<file path="src/rtl/anita3_event_header_buffer_pkg.sv">
`default_nettype none
// +----------------------------------------------------------------------------+
// | anita3_event_header_buffer_pkg                                             |
// | Slot-state encoding, header word map and RAM geometry for the header buffer|
// | Rev 1.0                                                                    |
// +----------------------------------------------------------------------------+
package anita3_event_header_buffer_pkg;

  typedef logic [1:0] slot_state_t;

  localparam slot_state_t SLOT_FREE    = 2'd0;
  localparam slot_state_t SLOT_FILLING = 2'd1;
  localparam slot_state_t SLOT_READY   = 2'd2;

  localparam logic [5:0] HDR_WORD_COUNT   = 6'h01;
  localparam logic [5:0] HDR_WORD_EVID_LO = 6'h10;
  localparam logic [5:0] HDR_WORD_EVID_HI = 6'h11;
  localparam logic [5:0] HDR_WORD_STATUS  = 6'h15;

  localparam int HDR_RAM_DEPTH = 128;
  localparam int IDX_FIFO_DEPTH = 4;

  // Each slot owns a 32-word window of the RAM; only the low NWORDS are used.
  function automatic logic [6:0] hdr_ram_addr(input logic [1:0] slot, input logic [4:0] word);
    return {slot, word};
  endfunction

endpackage
`default_nettype wire

</file>
<file path="src/rtl/anita3_hdr_index_fifo.sv">
`default_nettype none
// +----------------------------------------------------------------------------+
// | anita3_hdr_index_fifo                                                      |
// | 4-deep synchronous FIFO of 2-bit slot indices with occupancy count.        |
// | Rev 1.0                                                                    |
// +----------------------------------------------------------------------------+
module anita3_hdr_index_fifo
  import anita3_event_header_buffer_pkg::*;
(
  input  logic       clk_i,
  input  logic       rst_n_i,
  input  logic       push_i,
  input  logic [1:0] din_i,
  input  logic       pop_i,
  output logic [1:0] dout_o,
  output logic [2:0] count_o
);

  logic [IDX_FIFO_DEPTH-1:0][1:0] mem_q, mem_d;
  logic [1:0] wr_ptr_q, wr_ptr_d;
  logic [1:0] rd_ptr_q, rd_ptr_d;
  logic [2:0] count_q, count_d;
  logic       do_pop, do_push;

  always_comb begin
    do_pop   = pop_i && (count_q != 3'd0);
    do_push  = push_i && ((count_q != 3'd4) || do_pop);
    mem_d    = mem_q;
    wr_ptr_d = wr_ptr_q;
    rd_ptr_d = rd_ptr_q;
    if (do_push) begin
      mem_d[wr_ptr_q] = din_i;
      wr_ptr_d        = wr_ptr_q + 2'd1;
    end
    if (do_pop) begin
      rd_ptr_d = rd_ptr_q + 2'd1;
    end
    count_d = count_q + {2'b00, do_push} - {2'b00, do_pop};
  end

  always_ff @(posedge clk_i or negedge rst_n_i) begin
    if (!rst_n_i) begin
      mem_q    <= '0;
      wr_ptr_q <= 2'd0;
      rd_ptr_q <= 2'd0;
      count_q  <= 3'd0;
    end else begin
      mem_q    <= mem_d;
      wr_ptr_q <= wr_ptr_d;
      rd_ptr_q <= rd_ptr_d;
      count_q  <= count_d;
    end
  end

  assign dout_o  = mem_q[rd_ptr_q];
  assign count_o = count_q;

endmodule
`default_nettype wire

</file>
<file path="src/rtl/anita3_event_header_buffer.sv">
`default_nettype none
// +----------------------------------------------------------------------------+
// | anita3_event_header_buffer                                                 |
// | Per-buffer event header slots, filled by the digitizer side and drained in |
// | completion order. Option: EVENT_HDR_WORD_VALID_EN (unwritten words read 0). |
// | Rev 1.0                                                                    |
// +----------------------------------------------------------------------------+
module anita3_event_header_buffer
  import anita3_event_header_buffer_pkg::*;
#(
  parameter int NBUF   = 4,
  parameter int NWORDS = 22
) (
  input  logic        clk33_i,
  input  logic        rst_n_i,
  input  logic [7:0]  event_addr_i,
  input  logic [15:0] event_dat_i,
  input  logic        event_wr_i,
  input  logic        event_done_i,
  input  logic [4:0]  hdr_rd_addr_i,
  output logic [15:0] hdr_dat_o,
  output logic        hdr_ready_o,
  output logic [1:0]  hdr_buffer_o,
  input  logic        hdr_ack_i,
  output logic [2:0]  pending_o,
  output logic        overflow_o,
  input  logic        err_clr_i
);

  localparam logic [5:0] NWORDS_W = 6'(NWORDS);
  localparam logic [2:0] NBUF_W   = 3'(NBUF);

  logic [1:0]  rst_sync_q, rst_sync_d;
  logic        rst_n;
  slot_state_t state_q [NBUF];
  slot_state_t state_d [NBUF];
  logic        overflow_q, overflow_d;
  logic        hdr_ready_q, hdr_ready_d;
  logic        rd_valid_q, rd_valid_d;
  logic [15:0] ram_rdata_q;
  logic [15:0] hdr_ram [HDR_RAM_DEPTH];
  logic [1:0]  wr_slot;
  logic [5:0]  wr_word;
  logic        slot_ok, tgt_ready, wr_accept, done_accept, ovf_event, ack_accept;
  logic        rd_in_range;
  logic [2:0]  pending_nxt;

  // Reset asserts asynchronously but releases only after two clean clock edges.
  assign rst_sync_d = {rst_sync_q[0], 1'b1};
  assign rst_n      = rst_sync_q[1];

  always_ff @(posedge clk33_i or negedge rst_n_i) begin
    if (!rst_n_i) rst_sync_q <= 2'b00;
    else          rst_sync_q <= rst_sync_d;
  end

  assign wr_slot = event_addr_i[7:6];
  assign wr_word = event_addr_i[5:0];

  always_comb begin
    slot_ok     = ({1'b0, wr_slot} < NBUF_W);
    tgt_ready   = slot_ok && (state_q[wr_slot] == SLOT_READY);
    wr_accept   = event_wr_i && slot_ok && !tgt_ready && (wr_word < NWORDS_W);
    done_accept = event_done_i && slot_ok && !tgt_ready;
    ovf_event   = (event_wr_i || event_done_i) && tgt_ready;
    ack_accept  = hdr_ack_i && (pending_o != 3'd0);
  end

  always_comb begin
    for (int s = 0; s < NBUF; s++) begin
      state_d[s] = state_q[s];
      case (state_q[s])
        SLOT_FREE: begin
          if (done_accept && (wr_slot == 2'(s)))    state_d[s] = SLOT_READY;
          else if (wr_accept && (wr_slot == 2'(s))) state_d[s] = SLOT_FILLING;
        end
        SLOT_FILLING: begin
          if (done_accept && (wr_slot == 2'(s)))    state_d[s] = SLOT_READY;
        end
        SLOT_READY: begin
          if (ack_accept && (hdr_buffer_o == 2'(s))) state_d[s] = SLOT_FREE;
        end
        default: state_d[s] = SLOT_FREE;
      endcase
    end
  end

  always_ff @(posedge clk33_i or negedge rst_n) begin
    if (!rst_n) begin
      for (int s = 0; s < NBUF; s++) state_q[s] <= SLOT_FREE;
    end else begin
      for (int s = 0; s < NBUF; s++) state_q[s] <= state_d[s];
    end
  end

  anita3_hdr_index_fifo u_idx_fifo (
    .clk_i   (clk33_i),
    .rst_n_i (rst_n),
    .push_i  (done_accept),
    .din_i   (wr_slot),
    .pop_i   (ack_accept),
    .dout_o  (hdr_buffer_o),
    .count_o (pending_o)
  );

  // Ready flag tracks the post-edge count so it never lags pending_o.
  assign pending_nxt = pending_o + {2'b00, done_accept} - {2'b00, ack_accept};
  assign hdr_ready_d = (pending_nxt != 3'd0);
  assign overflow_d  = ovf_event || (overflow_q && !err_clr_i);
  assign rd_in_range = ({1'b0, hdr_rd_addr_i} < NWORDS_W);

  always_ff @(posedge clk33_i) begin
    if (wr_accept) hdr_ram[hdr_ram_addr(wr_slot, wr_word[4:0])] <= event_dat_i;
    ram_rdata_q <= hdr_ram[hdr_ram_addr(hdr_buffer_o, hdr_rd_addr_i)];
  end

`ifdef EVENT_HDR_WORD_VALID_EN
  logic [31:0] word_vld_q [NBUF];
  logic [31:0] word_vld_d [NBUF];

  always_comb begin
    for (int s = 0; s < NBUF; s++) begin
      word_vld_d[s] = word_vld_q[s];
      if ((state_d[s] == SLOT_FREE) && (state_q[s] != SLOT_FREE)) begin
        word_vld_d[s] = '0;
      end else if (wr_accept && (wr_slot == 2'(s))) begin
        word_vld_d[s][wr_word[4:0]] = 1'b1;
      end
    end
    rd_valid_d = rd_in_range && word_vld_q[hdr_buffer_o][hdr_rd_addr_i];
  end

  always_ff @(posedge clk33_i or negedge rst_n) begin
    if (!rst_n) begin
      for (int s = 0; s < NBUF; s++) word_vld_q[s] <= '0;
    end else begin
      for (int s = 0; s < NBUF; s++) word_vld_q[s] <= word_vld_d[s];
    end
  end
`else
  assign rd_valid_d = rd_in_range;
`endif

  always_ff @(posedge clk33_i or negedge rst_n) begin
    if (!rst_n) begin
      overflow_q  <= 1'b0;
      hdr_ready_q <= 1'b0;
      rd_valid_q  <= 1'b0;
    end else begin
      overflow_q  <= overflow_d;
      hdr_ready_q <= hdr_ready_d;
      rd_valid_q  <= rd_valid_d;
    end
  end

  assign hdr_dat_o   = rd_valid_q ? ram_rdata_q : 16'h0000;
  assign hdr_ready_o = hdr_ready_q;
  assign overflow_o  = overflow_q;

endmodule
`default_nettype wire
</file>
<file path="config.mk">
export PLATFORM = asap7
export DESIGN_NAME = anita3_event_header_buffer
export DESIGN_NICKNAME = d
export VERILOG_FILES = /design/src/rtl/anita3_event_header_buffer_pkg.sv /design/src/rtl/anita3_hdr_index_fifo.sv /design/src/rtl/anita3_event_header_buffer.sv
export SDC_FILE = /design/constraint.sdc
export NUM_CORES = 2
export LEC_CHECK = 0
export BUFFER_PORTS_ARGS = -buffer_cell BUFx4_ASAP7_75t_R
export CAP_MARGIN = 20
export CELL_PAD_IN_SITES_DETAIL_PLACEMENT = 2
export CELL_PAD_IN_SITES_GLOBAL_PLACEMENT = 2
export CORE_AREA = 1.5 1.5 52.1 52.3
export CORNER = WC
export CTS_CLUSTER_SIZE = 28
export DETAILED_ROUTE_END_ITERATION = 7
export DIE_AREA = 0 0 53.6 53.8
export MAX_ROUTING_LAYER = M5
export PLACE_DENSITY_LB_ADDON = 0.1
export SKIP_LAST_GASP = 1
export SLEW_MARGIN = 20
export SYNTH_ARGS = -nofsm -noshare
export SYNTH_HDL_FRONTEND = slang
export SYNTH_SLANG_ARGS = --single-unit
</file>
<file path="constraint.sdc">
# times in ps, capacitances in fF
create_clock -name clk33_i -period 560 [get_ports clk33_i]
set_input_delay 112 -clock clk33_i [delete_from_list [all_inputs] [get_ports clk33_i]]
set_output_delay 112 -clock clk33_i [all_outputs]
set_load 3 [all_outputs]
</file>
==> tab_implementation.tex <==
\begin{tabular}{lr}
\hline
Metric & Value \\
\hline
\multicolumn{2}{l}{\textbf{Outcome}} \\
\quad Outcome & finished clean \\
\multicolumn{2}{l}{\textbf{Routing}} \\
\quad Total wire length after detailed routing & 28,500 um \\
\quad Antenna violation net count after detailed routing & 0 \\
\quad Detail-routed net length per standard cell & 3.45 um \\
\quad Vias post-DR & 67,000 \\
\quad Via density & 8.10 \\
\quad DR DRC count & 0 \\
\quad Pre-Repair DR Iteration Count & 7 \\
\quad Number of DRC violations after detailed-routing iteration 0 & 1,608 \\
\multicolumn{2}{l}{\textbf{STA}} \\
\quad Highest achievable clock rate & 1800 MHz \\
\quad Transition time at the pin with the least slew margin & 228 ps \\
\quad Clock tree skew after final layout & 15.7 ps \\
\quad Final Critical Period & 556 ps \\
\quad Relative max-transition margin & 28.7\% \\
\quad Tcrit/Tclk final & 99.3\% \\
\quad Final Hold Fails & 0 \\
\quad Setup repair after global routing missed its margin & yes \\
\quad Fin. max-slew vios & 0 \\
\quad Final-report setup violation count & 0 \\
\multicolumn{2}{l}{\textbf{Critical path}} \\
\quad Buf/Inv on CP & 4 \\
\quad Category of the critical setup timing path & flip-flop to flip-flop \\
\quad Cells along the critical path & BUFx6f -> NAND2x1 -> OA211x2 -> AOI21x1 -> INVx3 -> BUFx2 -> AND2x2 -> BUFx2 -> AO32x1 -> OR4x1 \\
\quad Logic depth of the worst register-to-register path & 10 \\
\quad Crit Reg-Reg Startpoint & u\_idx\_fifo.rd\_ptr\_q[0] \\
\quad Slowest stage cell on the critical path & DFFASRHQNx1\_ASAP7\_75t\_R \\
\quad Crit Reg-Reg Endpoint & ram\_rdata\_q[8] \\
\quad End point of the critical path & ram\_rdata\_q[8] \\
\quad Crit Path Max Fanout & 11 \\
\quad Register-to-register setup slack & 4 ps \\
\quad Cell seen most often among critical-path stages & BUFx2\_ASAP7\_75t\_R \\
\quad Required time at the worst-slack endpoint & 687 ps \\
\quad Data arrival at the endpoint of the critical path & 683 ps \\
\quad Worst path top cell family by delay & buffers and inverters \\
\quad Worst setup startpoint & u\_idx\_fifo.rd\_ptr\_q[0] \\
\quad Delay contributed by the slowest stage of the critical path & 87 ps \\
\quad Number of cells on the critical path & 10 \\
\quad Critical path capture point type & flip-flop \\
\quad Startpoint type of the worst setup path & flip-flop \\
\multicolumn{2}{l}{\textbf{Synth}} \\
\quad Yosys top cell area share & 43.0\% \\
\quad Synthesized area per cell & 0.130 um2 \\
\quad Yosys Warn Count & 3 \\
\quad Async set or reset register ratio after synthesis & 1.93\% \\
\quad Top cell type by total area after synthesis & DFFHQNx1\_ASAP7\_75t\_R \\
\quad Main flop type after synthesis & DFFHQNx1\_ASAP7\_75t\_R \\
\quad Most used standard cells in the synthesized netlist & AO21x1\_ASAP7\_75t\_R (1,736), DFFHQNx1\_ASAP7\_75t\_R (1,424), NOR2x1\_ASAP7\_75t\_R (1,255), BUFx2\_ASAP7\_75t\_R (508), NAND2x1\_ASAP7\_75t\_R (465) \\
\quad Distinct cell type count of the synthesized netlist & 44 \\
\quad Leading post-synthesis cells by cell area & DFFHQNx1\_ASAP7\_75t\_R (43\%), AO21x1\_ASAP7\_75t\_R (16\%), NOR2x1\_ASAP7\_75t\_R (11\%) \\
\quad Register bit count reported by yosys & 1,452 \\
\quad Top-count cell post-synth & AO21x1\_ASAP7\_75t\_R \\
\quad Synthesized instance count & 7,437 \\
\quad Post-Synthesis Cell Area & 966 um2 \\
\quad Sequential-to-total area share from yosys stat & 44.1\% \\
\multicolumn{2}{l}{\textbf{Power and ir drop}} \\
\quad Worst vdd ir & 2930 uV \\
\quad Pleak & 14,800 nW \\
\quad Cell area power density & 6020 nW/um2 \\
\multicolumn{2}{l}{\textbf{Final layout}} \\
\quad FF/Latch Area & 426 um2 \\
\quad Share of final-layout standard cells stronger than drive strength 1 & 26.8\% \\
\quad Post-layout nets & 7,671 \\
\quad Final cell utilization of the core & 41.5\% \\
\quad Post-synthesis to final-layout area growth & 9.66\% \\
\quad Number of filler instances in the final layout & 15,000 \\
\quad Ant diodes & 0 \\
\quad Post-route non-filler standard cell count & 8,273 \\
\quad Combined area of the multi-input logic cells & 469 um2 \\
\multicolumn{2}{l}{\textbf{Clocking}} \\
\quad Clock tree from TritonCTS & built \\
\quad Clk slew on worst S/H paths & 23 ps \\
\quad Num CTS Buffers & 88 \\
\quad Maximum clock insertion buffer count & 3 \\
\quad Root buffer cell & BUFx16f\_ASAP7\_75t\_R \\
\quad Clock latency on the worst-skew pair & 141 ps \\
\quad H-tree depth & 3 \\
\quad Clk sinks & 1,452 \\
\multicolumn{2}{l}{\textbf{Floorplanning}} \\
\quad Die width & 53.6 um \\
\quad Core region area & 2550 um2 \\
\quad I/O pin cnt & 58 \\
\quad Height of the die & 53.8 um \\
\quad Area of the die & 2880 um2 \\
\quad Number of placement rows & 187 \\
\quad Initial Util & 37.9\% \\
\multicolumn{2}{l}{\textbf{GRT}} \\
\quad Total gr overflow & 0 \\
\quad First-pass GRT wire length & 40,600 um \\
\quad GRT Overall Usage & 14.9\% \\
\quad Via count of the first global-routing pass & 62,800 \\
\quad Largest net degree at the start of global routing & 44 \\
\multicolumn{2}{l}{\textbf{Job}} \\
\quad \# Max-Cap Violations & 0 \\
\multicolumn{2}{l}{\textbf{Worst hold path}} \\
\quad Kind of path behind the tightest hold check & primary input to flip-flop \\
\multicolumn{2}{l}{\textbf{Placement}} \\
\quad Buffers added on ports & 57 \\
\quad Post-Place Cells & 8,094 \\
\quad Gp weighted congestion & 0.637 \\
\quad Post-DP HPWL & 20,200 um \\
\hline
\end{tabular}
## sequential cells by signal, indices dropped and copies added, names as in the netlist
name,count
u_idx_fifo.count_o,3
state_q,8
u_idx_fifo.rd_ptr_q,2
rd_valid_q,1
u_idx_fifo.wr_ptr_q,2
overflow_o,1
hdr_ready_o,1
u_idx_fifo.mem_q,8
hdr_ram,1408
rst_sync_q,2
ram_rdata_q,16
## worst min-delay path by stage
| stage | slack, ps | end | depth (start not counted) | startpoint |
|---|---|---|---|---|
| detailed placement | 71 | rst_sync_q[1] | 1 | rst_sync_q[0] |
| CTS | 11 | rst_sync_q[0] | 4 | rst_n_i |
| global route | 23 | rd_valid_q | 3 | hdr_rd_addr_i[4] |
| finish | 36 | rd_valid_q | 3 | hdr_rd_addr_i[4] |
| floorplan | 67 | rst_sync_q[1] | 1 | rst_sync_q[0] |
| global placement | 68 | rst_sync_q[1] | 1 | rst_sync_q[0] |
## placed cells by master, fill, tap and decap left out, types with 38 or more instances in the layout
cell,count
BUFx3_ASAP7_75t_R,158
NOR2x1_ASAP7_75t_R,1254
OA211x2_ASAP7_75t_R,276
OA21x2_ASAP7_75t_R,270
AO21x1_ASAP7_75t_R,1734
BUFx2_ASAP7_75t_R,266
BUFx4_ASAP7_75t_R,53
INVx1_ASAP7_75t_R,318
OR4x1_ASAP7_75t_R,42
AO221x1_ASAP7_75t_R,41
BUFx24_ASAP7_75t_R,91
BUFx6f_ASAP7_75t_R,272
AND2x2_ASAP7_75t_R,418
DFFHQNx1_ASAP7_75t_R,1424
AO32x1_ASAP7_75t_R,38
NAND2x1_ASAP7_75t_R,465
AO222x2_ASAP7_75t_R,52
AO22x1_ASAP7_75t_R,47
AND3x1_ASAP7_75t_R,69
## cell type report
cell class                      instances  area share (%)
Timing Repair Buffer                  781            7.79
Multi-Input combinational cell       4959            44.2
Clock inverter                         30           0.238
Tie cell                               29           0.120
Clock buffer                          135            4.50
Tap cell                              563            1.55
Inverter                              324            1.36
Sequential cell                      1452            40.2
## cells by family after synthesis
kind of cell / after synthesis / synth area share (%)
buffers and inverters: 1025 / 7.40
xor gates and xnor gates: 7 / 0.116
DFF: 1452 / 44.1
adders and majority gates: 1 / 0.0211
other: 1 / 0.00453
AOI/OAI and AO/OA: 2571 / 26.2
and+or+nand+nor: 2380 / 22.1
## metrics by stage
stage | setup slack [ps] | total power, mW | cell area, um2 | hold slack, ps | setup TNS, ps
floorplan | 6.87 | 3.72 | 967 | 67.2 | 0
global placement | -73.5 | 4.01 | 1010 | 68.3 | -14315
detailed placement | -75.6 | 4.02 | 1010 | 71.5 | -18606
CTS | -7.90 | 6.41 | 1060 | 10.7 | -23.8
global route | -12.1 | 6.54 | 1060 | 23.0 | -44.9
finish | 4.20 | 6.38 | 1060 | 35.6 | 0
## power breakdown
part	leakage, nW	switching [mW]	internal (mW)	total, mW
clock network	1100	0.918	1.51	2.43
registers	4770	0.132	2.74	2.88
logic	8930	0.536	0.521	1.07
## repair_timing
| item | in CTS | in global routing |
|---|---|---|
| setup endpoints to repair | 18 | 435 |
| hold buffers | 6 | 0 |
| resized for setup | 3 | 7 |
| setup buffers | 4 | 4 |
| endpoints found under the hold margin | 4 | 0 |
| pin swaps | 0 | 2 |
## worst min-delay path, delay by kind of cell
family / cells / cell delay, ps
buffers and inverters: 2 / 66
AO/OA/AOI/OAI: 1 / 15
## per-layer routing
metal	wire length, um	global-route usage [%]	vias up
M7	0	-	-
M6	0	-	0
M5	410	1.37	0
M4	1510	1.86	244
M3	14200	24.4	1955
M2	12400	27.7	39500
M1	-	-	25300
Note: power is estimated with default switching activity, not from simulation.
